==> config.mk <==
export PLATFORM = ihp-sg13g2
export DESIGN_NAME = key_press_conditioner
export DESIGN_NICKNAME = d
export VERILOG_FILES = /design/src/rtl/key_cond_pkg.sv /design/src/rtl/sync_2ff.sv /design/src/rtl/key_press_conditioner.sv
export SDC_FILE = /design/constraint.sdc
export NUM_CORES = 1
export LEC_CHECK = 0
export BUFFER_PORTS_ARGS = -buffer_cell sg13g2_buf_4
export CORE_UTILIZATION = 45
export CTS_CLUSTER_DIAMETER = 120
export CTS_CLUSTER_SIZE = 7
export DETAILED_ROUTE_END_ITERATION = 10
export GPL_ROUTABILITY_DRIVEN = 0
export REMOVE_ABC_BUFFERS = 1
export SLEW_MARGIN = 25
export SYNTH_ARGS = -nofsm -noshare
export SYNTH_HDL_FRONTEND = slang
export SYNTH_HIERARCHICAL = 1
export SYNTH_SLANG_ARGS = --single-unit
export TNS_END_PERCENT = 100
==> constraint.sdc <==
create_clock -name clk -period 2.1 [get_ports clk]
set_clock_uncertainty 0.1 [all_clocks]
set_input_delay 0.42 -clock clk [delete_from_list [all_inputs] [get_ports clk]]
set_output_delay 0.42 -clock clk [all_outputs]
set_load 0.005 [all_outputs]
==> src/rtl/key_cond_pkg.sv <==
// rtl/key_cond_pkg.sv - shared types and helpers for the key press conditioner
package key_cond_pkg;

  typedef enum logic [2:0] {
    IDLE,
    PRESS_WAIT,
    HELD_DELAY,
    HELD_REPEAT,
    RELEASE_WAIT
  } key_state_t;

  function automatic int max3(input int a, input int b, input int c);
    int m;
    m = a;
    if (b > m) m = b;
    if (c > m) m = c;
    return m;
  endfunction

endpackage

==> src/rtl/sync_2ff.sv <==
// rtl/sync_2ff.sv - two-flop synchronizer for a single asynchronous bit
module sync_2ff (
  input  logic clk,
  input  logic resetN,
  input  logic d,
  output logic q
);

  logic meta;

  always_ff @(posedge clk or negedge resetN) begin
    if (!resetN) begin
      meta <= 1'b0;
      q    <= 1'b0;
    end else begin
      meta <= d;
      q    <= meta;
    end
  end

endmodule

==> src/rtl/key_press_conditioner.sv <==
// rtl/key_press_conditioner.sv - debounces a raw key and generates press, release and auto-repeat pulses
module key_press_conditioner
  import key_cond_pkg::*;
#(
  parameter int DEBOUNCE_CYCLES = 500000,
  parameter int REPEAT_DELAY    = 25000000,
  parameter int REPEAT_PERIOD   = 5000000
) (
  input  logic clk,
  input  logic resetN,
  input  logic key_raw,
  input  logic repeat_en,
  output logic key_level,
  output logic press_pulse,
  output logic release_pulse,
  output logic repeat_pulse,
  output logic key_event
);

  localparam int CNT_BITS = $clog2(max3(DEBOUNCE_CYCLES, REPEAT_DELAY, REPEAT_PERIOD)) + 1;

  localparam logic [CNT_BITS-1:0] DB_LAST = CNT_BITS'(DEBOUNCE_CYCLES - 1);
  localparam logic [CNT_BITS-1:0] RD_LAST = CNT_BITS'(REPEAT_DELAY - 1);
  localparam logic [CNT_BITS-1:0] RP_LAST = CNT_BITS'(REPEAT_PERIOD - 1);

  logic                ks;
  key_state_t          state, state_n;
  logic [CNT_BITS-1:0] cnt, cnt_n;
  logic                level_n, press_n, release_n, repeat_n;

  sync_2ff u_sync (
    .clk    (clk),
    .resetN (resetN),
    .d      (key_raw),
    .q      (ks)
  );

  // Priority in every held state: key released, then repeat disabled, then terminal count.
  always_comb begin
    state_n   = state;
    cnt_n     = cnt;
    level_n   = key_level;
    press_n   = 1'b0;
    release_n = 1'b0;
    repeat_n  = 1'b0;
    case (state)
      IDLE: begin
        level_n = 1'b0;
        if (ks) begin
          state_n = PRESS_WAIT;
          cnt_n   = '0;
        end
      end
      PRESS_WAIT: begin
        if (!ks) begin
          state_n = IDLE;
          cnt_n   = '0;
        end else if (cnt == DB_LAST) begin
          state_n = HELD_DELAY;
          cnt_n   = '0;
          level_n = 1'b1;
          press_n = 1'b1;
        end else begin
          cnt_n = cnt + 1'b1;
        end
      end
      HELD_DELAY: begin
        if (!ks) begin
          state_n = RELEASE_WAIT;
          cnt_n   = '0;
        end else if (!repeat_en) begin
          cnt_n = '0;
        end else if (cnt == RD_LAST) begin
          state_n  = HELD_REPEAT;
          cnt_n    = '0;
          repeat_n = 1'b1;
        end else begin
          cnt_n = cnt + 1'b1;
        end
      end
      HELD_REPEAT: begin
        if (!ks) begin
          state_n = RELEASE_WAIT;
          cnt_n   = '0;
        end else if (!repeat_en) begin
          state_n = HELD_DELAY;
          cnt_n   = '0;
        end else if (cnt == RP_LAST) begin
          cnt_n    = '0;
          repeat_n = 1'b1;
        end else begin
          cnt_n = cnt + 1'b1;
        end
      end
      RELEASE_WAIT: begin
        // A return to high here is contact bounce: resume holding and restart the repeat delay.
        if (ks) begin
          state_n = HELD_DELAY;
          cnt_n   = '0;
        end else if (cnt == DB_LAST) begin
          state_n   = IDLE;
          cnt_n     = '0;
          level_n   = 1'b0;
          release_n = 1'b1;
        end else begin
          cnt_n = cnt + 1'b1;
        end
      end
      default: begin
        state_n = IDLE;
        cnt_n   = '0;
        level_n = 1'b0;
      end
    endcase
  end

  always_ff @(posedge clk or negedge resetN) begin
    if (!resetN) begin
      state         <= IDLE;
      cnt           <= '0;
      key_level     <= 1'b0;
      press_pulse   <= 1'b0;
      release_pulse <= 1'b0;
      repeat_pulse  <= 1'b0;
      key_event     <= 1'b0;
    end else begin
      state         <= state_n;
      cnt           <= cnt_n;
      key_level     <= level_n;
      press_pulse   <= press_n;
      release_pulse <= release_n;
      repeat_pulse  <= repeat_n;
      key_event     <= press_n | repeat_n;
    end
  end

endmodule
# After elaboration in Yosys (flattened, before gate mapping)
# Cells that the tools add are included.
# totals
word_cells	72
out_inout_bits	5
in_bits	4
reg_bits	36
# classes
n_bitwise	2
eq_ne	17
n_mux	39
addsub	1
reduce_logical	4
# ops
op	n
two-way mux 26 bit	10
one-hot mux 26 bit (5 select lines)	1
two-way mux 3 bit	10
adder 26 x 1 -> 26 bit, second input constant	1
equality test 26 x 19 -> 1 bit, second input constant	1
equality test 26 x 23 -> 1 bit, second input constant	1
equality test 26 x 25 -> 1 bit, second input constant	1
two-way mux 1 bit	15
one-hot mux 3 bit (5 select lines)	1
inequality test 3 bit, second input constant	4
equality test 3 x 2 -> 1 bit, second input constant	2
inequality test 2 bit, second input constant	3
AND reduction 6 bit	1
AND reduction 5 bit	1
inequality test 2 x 1 -> 1 bit, second input constant	2
equality test 3 x 1 -> 1 bit, second input constant	1
equality test 3 bit, second input constant	1
logical NOT 3 bit	1
inequality test 3 x 2 -> 1 bit, second input constant	1
one-hot mux 1 bit (3 select lines)	1
one-hot mux 1 bit (2 select lines)	1
OR reduction 2 bit	1
NOT 1 bit	1
OR 1 bit	1

# Depth between registers and ports, before layout
# Gate-level depths: netlist (run 1).
# depth
word_depth	6
ltp_mapped	7
depth_no_buf	6

# Hierarchy
# The synthesis (run 1) kept the hierarchy.
# by_module_without_submodules
module	area_per_inst_um2	seq_area_each_um2	instances	cells_each
key_press_conditioner	3420.1	1665.6	1	213
sync_2ff	98.0	98.0	1	2

# Worst setup path after synthesis (run 1)
# Ideal clock, no wire load.
# synth_path
path_kind	register to register
from	register cnt[0]
to	register cnt[25]
n_path_buf	0
slack_ns	0.471
path_stages_with_launch	7
setup_time_ns	0.131
arrival_ns	1.398
period_less_slack_ns	1.629
required_ns	1.869
path_cell_list	dfrbpq_1 > nand3_1 > or4_1 > nor4_2 > nand4_1 > or3_1 > a21oi_1
# synth_via
elab_chain_len	5
elab_cells_between_ends	14
cone_classes	1 x add/sub; 3 x eq/ne; 10 x mux
# synth_rtl
element	line	source
start, declared	key_press_conditioner.sv:28	logic [CNT_BITS-1:0] cnt, cnt_n;
start signal, assigned	key_press_conditioner.sv:128	cnt <= cnt_n;
adder 26 x 1 -> 26 bit (tied with other cells)	--	
two-way mux 26 bit (on tied branches)	key_press_conditioner.sv:88, key_press_conditioner.sv:73	
two-way mux 26 bit (on tied branches)	key_press_conditioner.sv:85, key_press_conditioner.sv:71	
two-way mux 26 bit (on tied branches)	key_press_conditioner.sv:82, key_press_conditioner.sv:68	
one-hot mux 26 bit (5 select lines) (*)	key_press_conditioner.sv:46	case (state)
# Every way passes the cells marked *; elsewhere a longest branch is shown, timed or not.
# A chain may end at the register's enable or synchronous reset.

# Final worst setup path (run 1)
# layout_path
from	register cnt[0]
to	register cnt[17]
# The elaborated chain is that of the path after synthesis.

==> tab_implementation.tex, run 1 <==
\begin{tabular}{lr}
\hline
Metric & Value \\
\hline
\multicolumn{2}{l}{\textbf{Detailed routing}} \\
\quad Initial DRC count & 71 \\
\quad DR WL/cell & 23.8 µm \\
\quad Average vias per placed instance & 6.34 \\
\quad Number of vias in the routed layout & between 1500 and 2000 \\
\quad DRC violation count after routing & 0 \\
\quad Routed wire length & 5780 µm \\
\quad Drt pass-1 iters & 4 \\
\quad Antenna-violating nets left & 0 \\
\multicolumn{2}{l}{\textbf{STA}} \\
\quad Total of endpoints with negative setup slack in the final report & 0 \\
\quad Slew @ Worst Pin & 496 ps \\
\quad Fmax & 542 MHz \\
\quad Setup repair after global routing missed its margin & no \\
\quad Worst rel slew slack & roughly four fifths \\
\quad Final worst slack & 256 ps \\
\quad Final cycle utilization of the critical path & 87.8\% \\
\quad Setup TNS & 0 ps \\
\quad Number of slew-limit violations in the final report & 0 \\
\quad Clock period minus worst slack & around 1800 ps \\
\quad Final hold vios & 0 \\
\quad Pins over their fanout limit & 0 \\
\multicolumn{2}{l}{\textbf{Synth}} \\
\quad Main area contributors after synthesis & dfrbpq\_1, nor2\_1, xor2\_1, xnor2\_1, a21oi\_1 \\
\quad Yosys warning count & 4 \\
\quad Dominant cell type by area after synthesis & dfrbpq\_1 \\
\quad Proportion of netlist area held by the largest area contributor & 50.1\% \\
\quad Seq cells post-synth & 36 \\
\quad Post-synthesis instance area & roughly 3500 µm² \\
\quad Post-Synthesis Mean Instance Area & 16.4 µm² \\
\quad Cells after synthesis & 215 \\
\quad Portion of the post-synthesis area used by sequential elements & 50.1\% \\
\quad Number of distinct standard cells referenced by the synthesized netlist & 28 \\
\quad Prevailing post-synth register cell & dfrbpq\_1 \\
\multicolumn{2}{l}{\textbf{Placement}} \\
\quad Post-Place Worst Slack & 273 ps \\
\quad Placed cell count & 230 \\
\quad Placed wire-length estimate & 4380 µm \\
\quad Buffers on Ports & 8 \\
\quad Post-DP Area & 3680 µm² \\
\multicolumn{2}{l}{\textbf{Die}} \\
\quad Height of the die & $\sim$120 µm \\
\quad Width of the die & 123 µm \\
\quad Core region area & 7640 µm² \\
\quad Effective utilization at floorplan & about 46\% \\
\quad Number of rows created at floorplan & 23 \\
\quad Overall die area & 15200 µm² \\
\quad Number of well-tap cells placed & 0 \\
\quad Count of boundary I/O pins & 9 \\
\multicolumn{2}{l}{\textbf{Critical path}} \\
\quad Endpoint required time on the critical path & 2100 ps \\
\quad Critical Path Sink Type & flip-flop \\
\quad Ordered list of cells on the worst path & nand3\_1 > or2\_2 > nor4\_1 > o21ai\_1 > a221oi\_1 > nor2\_1 \\
\quad Arrival time at the worst endpoint & about 1900 ps \\
\quad Slowest Stage Delay on Critical Path & approximately 430 ps \\
\quad Cell type of the slowest stage on the worst timing path & nor4\_1 \\
\quad Startpoint Class & flip-flop \\
\quad Launch point of the worst path & cnt[0]\$\_DFFE\_PN0P\_ \\
\quad Maximum fanout along the worst path & 7 \\
\quad Critical path class & flip-flop to flip-flop \\
\quad Beginning of the worst register-to-register path & cnt[0]\$\_DFFE\_PN0P\_ \\
\multicolumn{2}{l}{\textbf{Clock tree}} \\
\quad CTS tree & built \\
\quad Post-cts gate resize count & 0 \\
\quad Number of levels in the clock H-tree & 3 \\
\quad Later-pin clock latency in the skew report & 230 ps \\
\quad Hold buffer count at CTS & 0 \\
\quad Clock sink count & 36 \\
\quad Root buffer selected by CTS & buf\_4 \\
\quad Worst-path clk slew & 40 ps \\
\quad Post-CTS setup buffer count & 0 \\
\quad Number of buffers between clock root and the deepest sink & 2 \\
\quad Number of buffers inserted during clock tree synthesis & 9 \\
\multicolumn{2}{l}{\textbf{Power and ir drop}} \\
\quad Maximum resistive drop on vdd & around 0.0018 V \\
\quad Leakage power total & 0.252 µW \\
\quad Sequential fraction of design power & 65.6\% \\
\quad Comb pwr share & 12.8\% \\
\quad Power share of the clock group & 21.6\% \\
\quad Int Pwr & around 1200 µW \\
\quad Power Density & roughly 390 nW/µm² \\
\quad Power spent charging and discharging nets & 310 µW \\
\quad Switching share of total power & between 20\% and 30\% \\
\multicolumn{2}{l}{\textbf{Layout}} \\
\quad Area occupied by multi-input gates & 1660 µm² \\
\quad Commonest non-fill, non-tap cell in the layout & dfrbpq\_1 \\
\quad Net count, final & 245 \\
\quad Final design utilization & 50.2\% \\
\quad Filler cell count & 440 \\
\quad Antenna Diode Count & 0 \\
\quad Share of post-route cells with drive strength above 1 & 9.05\% \\
\quad Non-Filler Instances & 243 \\
\quad Final Cell Area & 3840 µm² \\
\quad Commonest non-fill, non-tap cells in the layout & dfrbpq\_1, nor2\_1, buf\_4, nand2\_1, inv\_1 \\
\quad Area occupied by registers & $\sim$1800 µm² \\
\quad Area added between synthesis and finish & 9.03\% \\
\multicolumn{2}{l}{\textbf{GRT}} \\
\quad Global router's overall resource usage & about 5.8\% \\
\quad Global-route wire length before repair & 9940 µm \\
\quad Total grt overflow & 0 \\
\quad Number of global-route vias before repair & 1640 \\
\quad Antenna violations before repair & 0 \\
\quad Pin count of the biggest net entering global routing & 9 \\
\multicolumn{2}{l}{\textbf{Hold path}} \\
\quad Worst min path class & flip-flop to flip-flop \\
\quad Startpoint of the most critical hold path & u\_sync/meta\$\_DFF\_PN0\_ \\
\multicolumn{2}{l}{\textbf{Outcome}} \\
\quad Result of the run & finished, final reports clean \\
\multicolumn{2}{l}{\textbf{Job}} \\
\quad Maximum Capacitance Violations & 0 \\
\hline
\end{tabular}
[state kept, by name, indices dropped and copies added, names as in the netlist]
name and count:
release_pulse 1, press_pulse 1, key_event 1, state 3, repeat_pulse 1, key_level 1, cnt 26, u_sync/meta 1
u_sync/q 1
[power groups by stage]
stage,clock [µW],sequential (µW),combinational [µW]
after floorplan,0,1000,127
after global placement,0,1000,194
after detailed placement,0,1000,193
after CTS,337,990,194
after global routing,367,993,218
final,327,990,193
[worst max-delay path: cells and delay by family, from the launching register on]
| kind | cells | cell delay [ps] |
|---|---|---|
| simple gates | 4 | 950 |
| compound gates | 2 | 450 |
| flops | 1 | 220 |
[worst paths after layout]
path,to,slack (ps),cells after the start
setup / recovery,cnt[17]$_DFFE_PN0P_,260,6
hold / removal,u_sync/q$_DFF_PN0_,90,0
setup reg to reg,cnt[17]$_DFFE_PN0P_,260,6
hold reg to reg,u_sync/q$_DFF_PN0_,90,0
max in group asynchronous,cnt[11]$_DFFE_PN0P_,1290,2
min in group asynchronous,state[1]$_DFFE_PN0P_,290,1
[kinds of logic (layout without fill, tap and decap cells)]
kind of cell | after synthesis | after routing | synth area share [%]
and+or+nand+nor | 111 | 111 | 29.1
DFF | 36 | 36 | 50.1
AOI/OAI and AO/OA | 27 | 27 | 7.37
xor gates and xnor gates | 25 | 25 | 10.3
buffers and inverters | 15 | 43 | 2.58
muxes | 1 | 1 | 0.516
[routing by layer]
layer   GRT usage [%]  wire (µm)  up-vias
Metal1              -          -      823
Metal2           14.5       2990      691
Metal5              0          0        -
Metal4              0        111        0
Metal3           9.30       2680       26
[stage by stage]
stage                     hold WS [ps]  power [µW]
after floorplan                   83.6        1130
after global placement            90.5        1200
after detailed placement          87.9        1200
after CTS                         94.2        1520
after global routing               104        1580
final                             92.8        1510
[layout make-up]
| cell class | count | share of cell area (%) |
|---|---|---|
| multi-input combinational | 164 | 43.4 |
| sequential | 36 | 46.0 |
| inverter | 11 | 1.56 |
| timing repair buffer | 19 | 5.11 |
| clock inverter | 4 | 0.568 |
| clock buffer | 9 | 3.41 |
[synthesized netlist by cell type, drive strengths merged, types with 4 or more instances]
cell type  instances
dfrbpq            36
nor2              34
nand2             16
xor2              14
a21oi             13
inv               11
o21ai             11
xnor2             11
nand3             10
nand4              9
nor4               9
and2               5
nand2b             5
or2                5
buf                4
nor3               4
No activity file was read; power rests on OpenSTA's default activity.
==> run 2, diff against run 1 <==
CTS_CLUSTER_DIAMETER = 60   (was 120)
SYNTH_HIERARCHICAL = not set   (was 1)
==> run 2 against run 1 <==
  * Die area is the same
  * Cell count shrank 1.6%
  * Routed wire length shrank 6.7%
  * Sequential share of layout area grew 0.17 points
  * Largest power group unchanged
  * Synthesized cell count shrank 0.93%
  * Sequential power shrank 1%
  * Largest cell class unchanged
  * Register-to-register slack gained 270 ps
  * Combinational power shrank 10%
  * Highest routed layer unchanged
  * Clock power shrank 3%
  * Area after synthesis is the same
  * Global-route usage shrank 0.57 points
==> tab_implementation.tex, run 2 <==
\begin{tabular}{lr}
\hline
Metric & Value \\
\hline
\multicolumn{2}{l}{\textbf{Detailed routing}} \\
\quad DRC violation count after routing & 0 \\
\quad DR WL/cell & roughly 23 µm \\
\quad Number of vias in the routed layout & 1499 \\
\quad Routed wire length & 5400 µm \\
\quad Antenna-violating nets left & 0 \\
\quad Drt pass-1 iters & 4 \\
\quad Initial DRC count & 50 \\
\quad Average vias per placed instance & 6.27 \\
\multicolumn{2}{l}{\textbf{Die}} \\
\quad Width of the die & 123 µm \\
\quad Count of boundary I/O pins & 9 \\
\quad Number of well-tap cells placed & 0 \\
\quad Overall die area & around 15000 µm² \\
\quad Effective utilization at floorplan & a little under half \\
\quad Number of rows created at floorplan & 23 \\
\quad Core region area & $\sim$7600 µm² \\
\quad Height of the die & 123 µm \\
\multicolumn{2}{l}{\textbf{Clock tree}} \\
\quad Later-pin clock latency in the skew report & approximately 220 ps \\
\quad Number of buffers between clock root and the deepest sink & 2 \\
\quad Number of buffers inserted during clock tree synthesis & 9 \\
\quad CTS tree & built \\
\quad Clock sink count & 36 \\
\quad Root buffer selected by CTS & buf\_4 \\
\quad Number of levels in the clock H-tree & 3 \\
\quad Hold buffer count at CTS & 0 \\
\quad Post-cts gate resize count & 0 \\
\quad Worst-path clk slew & 40 ps \\
\quad Post-CTS setup buffer count & 0 \\
\multicolumn{2}{l}{\textbf{Critical path}} \\
\quad Worst reg2reg endpoint & cnt[25]\$\_DFFE\_PN0P\_ \\
\quad Maximum fanout along the worst path & 7 \\
\quad Critical Path Sink Type & flip-flop \\
\quad Endpoint required time on the critical path & 2100 ps \\
\quad Beginning of the worst register-to-register path & cnt[1]\$\_DFFE\_PN0P\_ \\
\quad Count of cells along the worst register-to-register path & 6 \\
\quad Worst reg2reg setup slack & 530 ps \\
\quad Startpoint Class & flip-flop \\
\quad Critical path class & flip-flop to flip-flop \\
\quad Arrival time at the worst endpoint & 1570 ps \\
\multicolumn{2}{l}{\textbf{Synth}} \\
\quad Prevailing post-synth register cell & dfrbpq\_1 \\
\quad Portion of the post-synthesis area used by sequential elements & 50.1\% \\
\quad Main area contributors after synthesis & dfrbpq\_1, nor2\_1, xnor2\_1, xor2\_1, nand3\_1 \\
\quad Most frequently used cell type in the post-synthesis netlist & dfrbpq\_1 \\
\quad Yosys warning count & 1 \\
\quad Post-Synthesis Mean Instance Area & 16.5 µm² \\
\quad Post-synthesis instance area & 3520 µm² \\
\quad Proportion of netlist area held by the largest area contributor & 50.1\% \\
\quad Cells after synthesis & 213 \\
\quad Dominant cell type by area after synthesis & dfrbpq\_1 \\
\quad Seq cells post-synth & 36 \\
\quad Number of distinct standard cells referenced by the synthesized netlist & 26 \\
\quad Most instantiated cells after synthesis & dfrbpq\_1, nor2\_1, nand2\_1 \\
\multicolumn{2}{l}{\textbf{Hold path}} \\
\quad Endpoint, Worst Hold & u\_sync.q\$\_DFF\_PN0\_ \\
\quad Startpoint of the most critical hold path & u\_sync.meta\$\_DFF\_PN0\_ \\
\quad Worst min path class & flip-flop to flip-flop \\
\quad Number of stages on the worst hold path & 0 \\
\multicolumn{2}{l}{\textbf{STA}} \\
\quad Setup TNS & 0 ps \\
\quad Total of endpoints with negative setup slack in the final report & 0 \\
\quad Pins over their fanout limit & 0 \\
\quad Fmax & 635 MHz \\
\quad Slew @ Worst Pin & between 400 and 500 ps \\
\quad Clock period minus worst slack & $\sim$1600 ps \\
\quad Number of slew-limit violations in the final report & 0 \\
\quad Final cycle utilization of the critical path & about 75\% \\
\quad Setup repair after global routing missed its margin & no \\
\quad Final hold vios & 0 \\
\quad Worst rel slew slack & 81.5\% \\
\multicolumn{2}{l}{\textbf{Outcome}} \\
\quad Result of the run & finished, final reports clean \\
\multicolumn{2}{l}{\textbf{Layout}} \\
\quad Net count, final & 241 \\
\quad Register containing the most flip-flops in the final layout & cnt \\
\quad Commonest non-fill, non-tap cells in the layout & dfrbpq\_1, nor2\_1, buf\_4, nand2\_1, nand3\_1 \\
\quad Commonest non-fill, non-tap cell in the layout & dfrbpq\_1 \\
\quad Number of flip-flops in the largest register & 26 \\
\quad Area added between synthesis and finish & 8.61\% \\
\quad Antenna Diode Count & 0 \\
\quad Largest registers ranked by flip-flop count & cnt: 26 flops, state: 3 flops \\
\quad Share of post-route cells with drive strength above 1 & under 10\% \\
\quad Final design utilization & between 50\% and 60\% \\
\multicolumn{2}{l}{\textbf{GRT}} \\
\quad Antenna violations before repair & 0 \\
\quad Global-route wire length before repair & 8850 µm \\
\quad Global router's overall resource usage & 5.20\% \\
\quad Number of global-route vias before repair & 1548 \\
\quad Pin count of the biggest net entering global routing & 9 \\
\quad Total grt overflow & 0 \\
\multicolumn{2}{l}{\textbf{Power and ir drop}} \\
\quad Leakage power total & about 0.25 µW \\
\quad Maximum resistive drop on vdd & 0.00200 V \\
\quad Power Density & between 300 and 400 nW/µm² \\
\multicolumn{2}{l}{\textbf{Placement}} \\
\quad Placed wire-length estimate & around 4200 µm \\
\quad Buffers on Ports & 8 \\
\multicolumn{2}{l}{\textbf{Job}} \\
\quad Maximum Capacitance Violations & 0 \\
\hline
\end{tabular}
-- run 2: worst max-delay path, cell delays in order, from the launching register on --
cell      delay [ps]
dfrbpq_1         210
nand3_1          200
or3_1            240
nor4_2           320
nand4_1          190
xor2_1           130
nor2_1            50
-- run 2: kinds of logic after synthesis --
| group | share of synthesized area, % |
|---|---|
| DFF | 50.1 |
| AOI/OAI and AO/OA | 5.26 |
| and+or+nand+nor | 30.7 |
| xor gates and xnor gates | 9.90 |
| muxes | 1.55 |
| buffers and inverters | 2.48 |
-- run 2: per-stage QoR --
step                      setup WS [ps]  hold slack, ps  power [µW]  instances  instance area [µm²]
after floorplan                     706            83.6        1100        206                 3460
after global placement              557            84.2        1160        226                 3670
after detailed placement            525            85.0        1160        226                 3670
after CTS                           510            95.8        1470        239                 3820
after global routing                377             102        1530        239                 3820
final                               526            96.0        1470        239                 3820
-- run 2: power breakdown --
group          internal (µW)  switching [µW]
registers                960            18.1
clock network            162             153
logic                   63.4             109
total                   1190             281
-- run 2: cell type report --
cell class / count / area (µm²)
clock inverter: 4 / 21.8
multi-input combinational: 164 / 1670
fill: 458 / 3820
timing repair buffer: 20 / 205
clock buffer: 9 / 131
sequential: 36 / 1760
inverter: 6 / 32.7
-- run 2: how the worst max path moves through the flow --
stage | startpoint | depth (start not counted) | end
after global routing | cnt[2]$_DFFE_PN0P_ | 6 | cnt[25]$_DFFE_PN0P_
after global placement | cnt[1]$_DFFE_PN0P_ | 6 | cnt[25]$_DFFE_PN0P_
after CTS | cnt[1]$_DFFE_PN0P_ | 6 | cnt[25]$_DFFE_PN0P_
after floorplan | cnt[1]$_DFFE_PN0P_ | 6 | cnt[25]$_DFFE_PN0P_
after detailed placement | cnt[1]$_DFFE_PN0P_ | 6 | cnt[25]$_DFFE_PN0P_
final | cnt[1]$_DFFE_PN0P_ | 6 | cnt[25]$_DFFE_PN0P_
-- run 2: layer usage --
metal   track usage [%]  vias up  wire, µm
Metal1                -      812         -
Metal3             8.22       14      2380
Metal4                0        0        68
Metal5                0        -         0
Metal2             13.2      673      2950
==> run 3, diff against run 2 <==
PLACE_DENSITY = 0.66   (was not set)
clock period = 1.4 ns   (was 2.1 ns; I/O delays follow)
==> run 3 against run 2 <==
  * Hold slack got worse by 49 ps
  * Worst setup slack got worse by 490 ps
  * Count of clock-buffer cells in the layout unchanged
  * First-iteration DRC count up 90%
  * Core utilization grew 5.0 points
  * Non-clock buffer count grew 43
  * Flip-flop and latch count unchanged
  * Combinational power up 87%
  * Cell count rose by 18%
  * Sequential share of layout area decreased by 4.0 points
  * Cell area increased by 10%
  * Critical endpoint unchanged
==> tab_implementation.tex, run 3 (synthesis gave the netlist of run 2 again) <==
\begin{tabular}{lr}
\hline
Metric & Value \\
\hline
\multicolumn{2}{l}{\textbf{Die}} \\
\quad Effective utilization at floorplan & a little under half \\
\quad Number of well-tap cells placed & 0 \\
\quad Core region area & 7640 µm² \\
\quad Overall die area & around 15000 µm² \\
\quad Count of boundary I/O pins & 9 \\
\quad Height of the die & 123 µm \\
\quad Number of rows created at floorplan & 23 \\
\quad Width of the die & 123 µm \\
\multicolumn{2}{l}{\textbf{Critical path}} \\
\quad Slowest Stage Delay on Critical Path & between 200 and 250 ps \\
\quad Maximum fanout along the worst path & 7 \\
\quad Critical Path Sink Type & flip-flop \\
\quad Count of cells along the worst register-to-register path & 7 \\
\quad Number of logic stages on the critical path including buffering & 7 \\
\quad Top cell family by delay on the critical path & simple AND/OR/NAND/NOR gates \\
\quad Arrival time at the worst endpoint & 1370 ps \\
\quad Crit path top cell by count & nand4\_1 \\
\quad Startpoint Class & flip-flop \\
\quad Critical path class & flip-flop to flip-flop \\
\quad Endpoint required time on the critical path & 1400 ps \\
\quad Critical path buffer and inverter count & 1 \\
\quad Cell type of the slowest stage on the worst timing path & dfrbpq\_1 \\
\quad Ordered list of cells on the worst path & and3\_1 > nand4\_1 > nor4\_2 > buf\_2 > nand4\_1 > xor2\_1 > nor2\_1 \\
\multicolumn{2}{l}{\textbf{Clock tree}} \\
\quad Number of buffers between clock root and the deepest sink & 2 \\
\quad Later-pin clock latency in the skew report & 220 ps \\
\quad Worst-path clk slew & 40 ps \\
\quad Root buffer selected by CTS & buf\_4 \\
\quad Number of levels in the clock H-tree & 3 \\
\quad CTS tree & built \\
\quad Number of buffers inserted during clock tree synthesis & 9 \\
\quad Clock sink count & 36 \\
\multicolumn{2}{l}{\textbf{Layout}} \\
\quad Area occupied by multi-input gates & approximately 1700 µm² \\
\quad Antenna Diode Count & 0 \\
\quad Commonest non-fill, non-tap cell in the layout & buf\_1 \\
\quad Area added between synthesis and finish & 19.5\% \\
\quad Net count, final & 284 \\
\quad Filler cell count & 450 \\
\quad Area occupied by registers & 1770 µm² \\
\quad Largest registers ranked by flip-flop count & cnt: 26 flops, state: 3 flops \\
\quad Commonest non-fill, non-tap cells in the layout & buf\_1, dfrbpq\_1, nor2\_1, buf\_4, nand2\_1 \\
\quad Final design utilization & 55.1\% \\
\quad Number of flip-flops in the largest register & 26 \\
\quad Share of post-route cells with drive strength above 1 & 14.5\% \\
\quad Register containing the most flip-flops in the final layout & cnt \\
\multicolumn{2}{l}{\textbf{Detailed routing}} \\
\quad Number of vias in the routed layout & $\sim$1600 \\
\quad Metal4 routed WL & 126 µm \\
\quad Routed wire length & around 6000 µm \\
\quad DRC violation count after routing & 0 \\
\quad Top layer in use & Metal4 \\
\quad Sum of routed wire segments on Metal2 & 3290 µm \\
\quad Antenna-violating nets left & 0 \\
\quad Average vias per placed instance & 5.83 \\
\quad DR WL/cell & 21.4 µm \\
\quad Routed Metal3 length & 2610 µm \\
\quad Initial DRC count & 95 \\
\quad Drt pass-1 iters & 4 \\
\multicolumn{2}{l}{\textbf{GRT}} \\
\quad Global router's overall resource usage & approximately 5.8\% \\
\quad Total grt overflow & 0 \\
\quad Global-route wire length before repair & 9840 µm \\
\quad Pin count of the biggest net entering global routing & 9 \\
\quad Number of global-route vias before repair & approximately 1700 \\
\quad Antenna violations before repair & 0 \\
\multicolumn{2}{l}{\textbf{Power and ir drop}} \\
\quad Leakage power total & roughly 0.23 µW \\
\quad Power Density & 537 nW/µm² \\
\quad Total power of the final layout & 2260 µW \\
\quad Maximum resistive drop on vdd & 0.00362 V \\
\multicolumn{2}{l}{\textbf{STA}} \\
\quad Slew @ Worst Pin & a little under 300 ps \\
\quad Clock period minus worst slack & 1370 ps \\
\quad Smallest hold slack & around 47 ps \\
\quad Setup repair after global routing missed its margin & yes \\
\quad Final worst slack & $\sim$32 ps \\
\quad Total of endpoints with negative setup slack in the final report & 0 \\
\quad Fmax & approximately 730 MHz \\
\quad Number of slew-limit violations in the final report & 0 \\
\quad Pins over their fanout limit & 0 \\
\quad Final hold vios & 0 \\
\quad Worst rel slew slack & 88.5\% \\
\quad Final cycle utilization of the critical path & 97.7\% \\
\multicolumn{2}{l}{\textbf{Placement}} \\
\quad Post-Place Worst Slack & 15.4 ps \\
\quad Placed wire-length estimate & 4630 µm \\
\quad Buffers on Ports & 8 \\
\multicolumn{2}{l}{\textbf{Job}} \\
\quad Maximum Capacitance Violations & 0 \\
\multicolumn{2}{l}{\textbf{Hold path}} \\
\quad Worst min path class & input pin to flip-flop \\
\quad Number of stages on the worst hold path & 1 \\
\multicolumn{2}{l}{\textbf{Outcome}} \\
\quad Result of the run & finished, final reports clean \\
\hline
\end{tabular}
## run 3: cell count changes in the layout (fill, tap and decap cells not counted), moves of 2 or more
cell,delta
nor2b_2,+2
and2_1,-2
nor4_2,+2
buf_1,+37
nor2b_1,-2
buf_2,+6
dfrbpq_2,+4
dfrbpq_1,-4
and2_2,+2
nor4_1,-2
## run 3: worst paths after layout
check	startpoint	slack, ps	to
worst max register to register	cnt[7]$_DFFE_PN0P_	30	cnt[25]$_DFFE_PN0P_
min in group asynchronous	resetN	170	cnt[13]$_DFFE_PN0P_
worst max-delay path	cnt[7]$_DFFE_PN0P_	30	cnt[25]$_DFFE_PN0P_
max in group asynchronous	resetN	720	cnt[17]$_DFFE_PN0P_
worst min register to register	u_sync.meta$_DFF_PN0_	100	u_sync.q$_DFF_PN0_
worst min-delay path	key_raw	50	u_sync.meta$_DFF_PN0_
## run 3: per-stage QoR
step / std cells / cell area [µm²] / setup TNS, ps
after floorplan: 206 / 3460 / 0
after global placement: 257 / 3900 / 0
after detailed placement: 257 / 3900 / 0
after CTS: 270 / 4050 / 0
after global routing: 282 / 4210 / -487
final: 282 / 4210 / 0
## run 3: repair_timing
action,in CTS,in global routing
setup endpoints to repair,0,25
endpoints found under the hold margin,0,0
hold buffers,0,0
gates resized for setup,0,20
setup buffers,0,12
## run 3: layout make-up
| cell class | count | area share, % |
|---|---|---|
| flip-flops and latches | 36 | 42.1 |
| multi-input cells | 164 | 40.9 |
| repair buffers | 63 | 12.6 |
| clock buffers | 9 | 3.11 |
| inverters | 6 | 0.777 |
| clock inverters | 4 | 0.518 |
## run 3: metal layers
layer   track usage (%)  vias to the layer above
Metal5                0                        -
Metal4           0.0924                        0
Metal3             9.16                       24
Metal1                -                      895
Metal2             14.5                      726
## run 3: report_power, final
part	total (µW)	switching (µW)	internal [µW]
Sequential	1470	22.7	1440
Combinational	323	191	132
Clock	468	225	243
